<file path="src/rtl/flag_branch_unit.sv">
// flag_branch_unit: architectural Z/V/N flags, in-flight flag-writer tracking and
// hazard-aware conditional branch resolution with a req/ack handshake to fetch.
module flag_branch_unit #(
    parameter int PEND_MAX = 3
) (
    input  logic        clk,
    input  logic        rst_n,
    input  logic        i_alu_valid,
    input  logic [2:0]  i_alu_opcode,
    input  logic [2:0]  i_alu_flags,
    input  logic        i_fl_issue,
    input  logic        i_br_req,
    input  logic        i_br_type,
    input  logic [2:0]  i_br_ccc,
    input  logic [15:0] i_br_pc,
    input  logic [8:0]  i_br_imm,
    input  logic [15:0] i_br_reg,
    output logic        o_br_ack,
    output logic        o_br_taken,
    output logic [15:0] o_br_target,
    output logic        o_stall,
    output logic [2:0]  o_flags,
    output logic [1:0]  o_pend_cnt,
    output logic        o_err
);
    typedef enum logic [1:0] {IDLE, WAIT, RESP} state_t;
    localparam logic [1:0] CNT_MAX = PEND_MAX[1:0];

    state_t      r_state, w_next;
    logic [2:0]  r_flags, w_nflags;
    logic [1:0]  r_cnt, w_ncnt;
    logic        r_err, r_taken, w_err_set, w_writer, w_wvn, w_cond, w_resolve;
    logic [15:0] r_target, w_pc2, w_target;

    // Opcodes 011 and 111 leave the flags alone; only ADD/SUB touch V and N.
    always_comb begin
        w_writer  = i_alu_valid && i_alu_opcode[1:0] != 2'b11;
        w_wvn     = i_alu_valid && i_alu_opcode[2:1] == 2'b00;
        w_nflags  = {w_writer ? i_alu_flags[2] : r_flags[2], w_wvn ? i_alu_flags[1:0] : r_flags[1:0]};
        w_ncnt    = (i_fl_issue == w_writer) ? r_cnt :
                    i_fl_issue ? ((r_cnt == CNT_MAX) ? r_cnt : r_cnt + 2'd1) :
                    ((r_cnt == 2'd0) ? r_cnt : r_cnt - 2'd1);
        w_err_set = (i_fl_issue && !w_writer && r_cnt == CNT_MAX) ||
                    (w_writer && !i_fl_issue && r_cnt == 2'd0) ||
                    (i_fl_issue && r_state != IDLE);
    end

    always_comb begin
        w_cond = 1'b1;
        case (i_br_ccc)
            3'd0: w_cond = !w_nflags[2];
            3'd1: w_cond = w_nflags[2];
            3'd2: w_cond = !w_nflags[2] && !w_nflags[0];
            3'd3: w_cond = w_nflags[0];
            3'd4: w_cond = w_nflags[2] || !w_nflags[0];
            3'd5: w_cond = w_nflags[0] || w_nflags[2];
            3'd6: w_cond = w_nflags[1];
            default: w_cond = 1'b1;
        endcase
        w_pc2    = i_br_pc + 16'd2;
        w_target = !w_cond ? w_pc2 : i_br_type ? i_br_reg : w_pc2 + {{6{i_br_imm[8]}}, i_br_imm, 1'b0};
    end

    always_comb begin
        w_resolve = w_ncnt == 2'd0 && ((r_state == IDLE && i_br_req) || r_state == WAIT);
        w_next    = (r_state == RESP) ? IDLE :
                    w_resolve ? RESP :
                    (r_state == IDLE && i_br_req) ? WAIT : r_state;
    end

    always_ff @(posedge clk or negedge rst_n) begin
        if (!rst_n) begin
            r_state  <= IDLE;
            r_flags  <= 3'b000;
            r_cnt    <= 2'd0;
            r_err    <= 1'b0;
            r_taken  <= 1'b0;
            r_target <= 16'h0000;
        end else begin
            r_state <= w_next;
            r_flags <= w_nflags;
            r_cnt   <= w_ncnt;
            r_err   <= r_err | w_err_set;
            if (w_resolve) begin
                r_taken  <= w_cond;
                r_target <= w_target;
            end
        end
    end

    assign o_br_ack    = r_state == RESP;
    assign o_br_taken  = r_taken;
    assign o_br_target = r_target;
    assign o_stall     = i_br_req && r_state != RESP;
    assign o_flags     = r_flags;
    assign o_pend_cnt  = r_cnt;
    assign o_err       = r_err;
endmodule

</file>
<file path="config.mk">
export PLATFORM = ihp-sg13g2
export DESIGN_NAME = flag_branch_unit
export DESIGN_NICKNAME = d
export VERILOG_FILES = /design/src/rtl/flag_branch_unit.sv
export SDC_FILE = /design/constraint.sdc
export NUM_CORES = 1
export LEC_CHECK = 0
export ABC_AREA = 0
export BUFFER_PORTS_ARGS = -buffer_cell sg13g2_buf_2
export CORE_MARGIN = 20
export CORE_UTILIZATION = 28
export CTS_CLUSTER_DIAMETER = 60
export DETAILED_ROUTE_END_ITERATION = 10
export PLACE_DENSITY_LB_ADDON = 0.15
export SKIP_LAST_GASP = 1
export SLEW_MARGIN = 20
export SYNTH_ARGS = -nofsm -noshare
export SYNTH_HDL_FRONTEND = slang
export SYNTH_SLANG_ARGS = --single-unit
</file>
<file path="constraint.sdc">
create_clock -name clk -period 5 [get_ports clk]
set_input_delay 0.25 -clock clk [delete_from_list [all_inputs] [get_ports clk]]
set_output_delay 0.25 -clock clk [all_outputs]
set_load 0.03 [all_outputs]
</file>
==> run summary, run 1 <==
Synth Register Bits: 25
CTS Buffer Depth: 2
Core area: 15,900 sq um
Post-Synthesis Cells: 351
Largest net degree at the start of global routing: 9
Grt Metal2 use: 12.8%
Die Ht: 168 microns
Total Negative Setup Slacks: 0 ns
GR peak layer: Metal2
Worst rel slew slack: 84.4%
DRC: 0
Final non-filler cell total: 442
Worst Tran Pin Value: 0.391 ns
Leak Pwr: 675 nW
Total iterations of the first detailed-routing run: 6
Commonest non-fill, non-tap cells in the layout: buf_2 (80), o21ai_1 (38), nand2_1 (37)
Unrepaired setup endpoints after global routing: false
Initial antenna violation count: 0
Clock Sinks: 25
Syn nets: 407
Antenna cells: 0
Setup crit start: i_br_pc[4]
Finished Cell Area: 5300 sq um
Hold slack: 0.225 ns
Num CTS Buffers: 5
Post-CTS setup buffers: 0
CTS tree: done
RR Startpoint: o_flags[2]
Hold_sp: i_alu_flags[1]
Syn_area_per_cell: 13.0 sq um
Layout fillers: 1,127
Top FF cell, synth: dfrbpq_1
Detail Route Antenna Nets: 0
Most common cell after layout, fill and taps aside: buf_2
Final-stage net count: 497
Routability cong.: 0.532
Worst R2R End: o_br_target[1]
Slew Limit Fails: 0
Top-Level Pins: 81
CP Capture Type: flip-flop
Yosys warnings: 1
Initial DRC count: 69
Share of layout cells above drive strength 1: 21.0%
FF-to-FF path depth: 10
GRT Metal3 Usage: 8.84%
Total number of vias: 2,633
Min-Delay Path Class: primary input to flip-flop
WHS Path Cells: 3
Final Setup Violations: 0
CTS Hold Buffers Added: 0
DP Area: 5210 sq um
Metal4 GRT Util: 0%
Period utilisation layout: 44.8%
Max frequency: 0.446 GHz
DIE AREA: 28,200 sq um
P&R area growth vs syn: 15.7%
Max Cap Viol: 0
Min Tclk post-route: 2.24 ns
Final WL: 11,100 microns
Post-synthesis cell type count: 36
WL per Instance: 25.0 microns
First-pass GRT wire length: 17,300 microns
Status: completed
Pins over their fanout limit: 0
Tap Cells: 0
Clk root buf: buf_4
Startpoint Class: primary input
Die width: 168 microns
Sequential-to-total area share from yosys stat: 26.8%
Worst-Skew Late Latency: 0.19 ns
Hold Vio Cnt, Final: 0
Crit path kind: primary input to flip-flop
Vias/cell: 5.96
Clock-pin slew on the worst setup and hold paths: 0.05 ns
Rows: 33
Vias in the first global route: 2,778
Total grt overflow: 0
Hold EP: o_flags[1]
R2R Setup Slk: 3.25 ns
CP Max Fanout: 7
Clk_skew: 0.00322 ns
Initial Utilization: 28.7%
CTS resizes: 0
Placed Cells: 434
Gr usage total: 5.29%
PwrDens: 150 nW/um^2
DP Wirelength: 9490 microns
Crit path required time: 5.07 ns
Worst EP arrival: 2.31 ns
Synthesized area: 4580 sq um
VDD IR max: 0.00186 V
H-tree depth: 2
Port Buffers: 80
-- registers in the layout, summed over array words and instances, names as in the netlist --
register / cells
o_err: 1
r_state: 2
o_flags: 3
o_pend_cnt: 2
o_br_taken: 1
o_br_target: 16
-- where the power goes --
part / switching [mW] / internal, mW / total, mW
clock network: 0.0446 / 0.0388 / 0.0840
logic: 0.189 / 0.122 / 0.311
registers: 0.0299 / 0.371 / 0.401
total: 0.264 / 0.532 / 0.796
-- final cells by class --
cell class                      count  area (sq um)  share of cell area, %
Clock buffer                        5          72.6                   1.37
Inverter                           29           158                   2.98
Timing Repair Buffer              102           885                   16.7
Sequential cell                    25          1220                   23.1
Multi-Input combinational cell    278          2940                   55.5
Clock inverter                      3          16.3                  0.308
-- worst max path at each step --
stage,cells after the start,end
global placement,12,o_br_target[10]
CTS,12,o_br_target[10]
finish,12,o_br_target[10]
floorplan,13,o_br_target[10]
global route,12,o_br_target[10]
detailed placement,12,o_br_target[10]
-- worst max-delay path: stages --
cell	delay, ns
buf_2	0.09
and4_2	0.24
nand4_1	0.37
xnor2_1	0.32
a21oi_2	0.11
o21ai_1	0.05
and4_1	0.22
buf_1	0.18
or4_1	0.13
a21oi_1	0.06
or4_1	0.21
o21ai_1	0.07
-- synthesized netlist by cell type, types with 2 or more instances --
cell	instances	area (sq um)
dfrbpq_1	25	1220
buf_4	3	43.5
mux2_1	13	236
or4_1	5	72.6
a21o_1	6	76.2
nand2b_1	6	54.4
nor4_2	3	65.3
nor3_1	14	127
a21oi_1	27	245
nand4_1	5	54.4
buf_8	3	70.8
nand3b_1	5	63.5
and2_1	10	90.7
buf_2	4	36.3
a221oi_1	10	145
o21ai_1	38	345
inv_1	29	158
nand2_1	37	269
buf_1	8	58.1
nor2_1	26	189
nor4_1	7	76.2
nand3_1	10	90.7
and4_1	2	29.0
nor2b_1	6	54.4
and3_1	2	25.4
xnor2_1	19	276
xor2_1	7	102
a22oi_1	10	108
or2_1	4	36.3
-- per-stage QoR --
| step | power (mW) | util (%) | setup slack, ns |
|---|---|---|---|
| floorplan | 0.606 | - | 3.13 |
| global placement | 0.723 | 32.7 | 2.63 |
| detailed placement | 0.723 | 32.7 | 2.57 |
| CTS | 0.808 | 33.3 | 2.78 |
| global route | 0.845 | 33.3 | 2.63 |
| finish | 0.796 | 33.3 | 2.76 |
-- kinds of logic after synthesis --
| group | Yosys count | synth area share [%] |
|---|---|---|
| xor+xnor | 26 | 8.25 |
| mux | 14 | 5.99 |
| simple gates | 146 | 29.6 |
| buf+inv | 48 | 9.00 |
| compound gates | 92 | 20.4 |
| flops | 25 | 26.8 |
-- routing by layer --
layer	vias to the layer above	wire (microns)
Metal1	1443	-
Metal3	21	5110
Metal2	1169	5770
Metal5	-	0
Metal4	0	192
Power figures use the tool's default switching activity.
==> run 2, diff against run 1 <==
Clock period 5 ns to 2.3 ns, I/O delays scaled along.
==> run summary, run 2 (synthesis results as in run 1) <==
Gr usage total: 5.35% (was 5.29%)
Crit path required time: 2.37 ns (was 5.07 ns)
Clk root buf: buf_4 (unchanged)
CTS resizes: 0 (unchanged)
Hold Vio Cnt, Final: 0 (unchanged)
Worst R2R End: o_br_target[1] (unchanged)
PwrDens: 325 nW/um^2 (was 150 nW/um^2)
Most common cell after layout, fill and taps aside: buf_2 (unchanged)
Initial Utilization: 28.7% (unchanged)
Final WL: 11,500 microns (was 11,100 microns)
Initial DRC count: 112 (was 69)
CP Max Fanout: 8 (was 7)
Period utilisation layout: 89.0%
Leak Pwr: 674 nW (was 675 nW)
Initial antenna violation count: 0 (unchanged)
Min-Delay Path Class: primary input to flip-flop (unchanged)
Worst setup margin: 0.254 ns (was 2.76 ns)
DRC: 0 (unchanged)
Max reg flops: 16 (unchanged)
Clock-pin slew on the worst setup and hold paths: 0.05 ns (about the same)
Port Buffers: 80 (unchanged)
Share of layout cells above drive strength 1: 21.0% (about the same)
Crit path kind: primary input to flip-flop (unchanged)
Routability cong.: 0.526 (was 0.532)
Vias in the first global route: 2,802 (was 2,778)
Max frequency: 0.489 GHz
Tap Cells: 0 (unchanged)
DP Area: 5250 sq um (was 5210 sq um)
Worst Tran Pin Value: 0.315 ns (was 0.391 ns)
Hold EP: o_flags[1] (unchanged)
Status: completed (unchanged)
Top-Level Pins: 81 (unchanged)
Post-CTS setup buffers: 0 (unchanged)
RR Startpoint: o_flags[1] (was o_flags[2])
Vias/cell: 6.00 (was 5.96)
Worst rel slew slack: 87.4% (was 84.4%)
Final Setup Violations: 0 (unchanged)
CP max stage delay: 0.29 ns (was 0.37 ns)
WL per Instance: 25.6 microns (was 25.0 microns)
R2R Setup Slk: 0.70 ns (was 3.25 ns)
CP Capture Type: flip-flop (unchanged)
Slew Limit Fails: 0 (unchanged)
Largest net degree at the start of global routing: 9 (unchanged)
Final Total Pwr: 1.74 mW (was 0.796 mW)
DP Worst Slack: 0.0463 ns (was 2.57 ns)
Die Ht: 168 microns (unchanged)
WHS Path Cells: 3 (unchanged)
Startpoint Class: primary input (unchanged)
Worst EP arrival: 2.11 ns (was 2.31 ns)
H-tree depth: 2 (unchanged)
Unrepaired setup endpoints after global routing: false (unchanged)
FF-to-FF path depth: 10 (unchanged)
P&R area growth vs syn: 16.7% (was 15.7%)
Hold_sp: i_alu_flags[1] (unchanged)
Finished Cell Area: 5340 sq um (was 5300 sq um)
Total iterations of the first detailed-routing run: 4 (was 6)
VDD IR max: 0.00437 V (was 0.00186 V)
Die width: 168 microns (unchanged)
Total grt overflow: 0 (unchanged)
CTS Buffer Depth: 2 (unchanged)
Num CTS Buffers: 5 (unchanged)
Pins over their fanout limit: 0 (unchanged)
Cell family with most CP delay: simple AND/OR/NAND/NOR gates (unchanged)
DP Wirelength: 9680 microns (was 9490 microns)
Total number of vias: 2,690 (was 2,633)
Slowest-stage cell, CP: nand3_1 (was nand4_1)
CTS tree: done (unchanged)
Worst-Skew Late Latency: 0.20 ns (was 0.19 ns)
First-pass GRT wire length: 17,400 microns (was 17,300 microns)
CP dominant cell by count: nand3_1
Total Negative Setup Slacks: 0 ns (unchanged)
Ordered cell list for the critical path: buf_2, buf_1, nand3_1, nand3_1, nand3_1, a221oi_1, o21ai_1, and4_1, buf_1, or4_1, and4_1, or4_1, o21ai_1 (was buf_2, and4_2, nand4_1, xnor2_1, a21oi_2, o21ai_1, and4_1, buf_1, or4_1, a21oi_1, or4_1, o21ai_1)
Clock Sinks: 25 (unchanged)
Antenna cells: 0 (unchanged)
Clk_skew: 0.00867 ns (was 0.00322 ns)
Detail Route Antenna Nets: 0 (unchanged)
Max Cap Viol: 0 (unchanged)
Min Tclk post-route: 2.05 ns
Final-stage net count: 503 (was 497)
Rows: 33 (unchanged)
CTS Hold Buffers Added: 0 (unchanged)
Crit path buffers/inverters: 3 (was 2)
DIE AREA: 28,200 sq um (unchanged)
Core area: 15,900 sq um (unchanged)
Commonest non-fill, non-tap cells in the layout: buf_2 (81), o21ai_1 (38), nand2_1 (37) (was buf_2 (80), o21ai_1 (38), nand2_1 (37))
==> run 2: worst min-delay path, stage by stage <==
cell and delay, ns:
buf_2 0.06, nand2_1 0.03, o21ai_1 0.04
==> run 2: per-stage QoR <==
stage / std cells / hold WS, ns / utilization [%]
2_1_floorplan: 351 / 0.211 / -
3_3_place_gp: 440 / 0.276 / 33.0
3_5_place_dp: 440 / 0.278 / 33.0
4_1_cts: 448 / 0.0732 / 33.5
5_1_grt: 448 / 0.0951 / 33.5
6_report: 448 / 0.0802 / 33.5
==> run 2: power by group <==
group | switching [mW] | total (mW) | internal (mW)
Clock | 0.0979 | 0.183 | 0.0844
Combinational | 0.413 | 0.681 | 0.269
Sequential | 0.0665 | 0.874 | 0.807
Total | 0.577 | 1.74 | 1.16
==> run 2: metal layers <==
layer   vias up  routed length, microns  part of all wire (%)  GRT usage [%]
Metal3       19                    5270                    46           8.79
Metal1     1453                       -                     -              -
Metal4        0                      81                  0.71              0
Metal2     1218                    6110                    53           13.1
Metal5        -                       0                     0              0
==> run 2: final cells by class <==
cell class	count	area, sq um
timing repair buffer	108	931
sequential	25	1220
fill	1113	10600
clock buffer	5	72.6
inverter	29	158
multi-input combinational	278	2940
clock inverter	3	16.3
==> run 2: worst max path at each step <==
stage | endpoint | cells after the start | slack [ns] | from
final | o_br_target[10] | 13 | 0.25 | i_br_pc[1]
after global routing | o_br_target[10] | 13 | 0.02 | i_br_pc[1]
after CTS | o_br_target[10] | 13 | 0.26 | i_br_pc[1]
after global placement | o_br_target[10] | 13 | 0.11 | i_br_pc[1]
after detailed placement | o_br_target[10] | 13 | 0.05 | i_br_pc[1]
after floorplan | o_br_target[10] | 13 | 0.57 | i_br_pc[1]
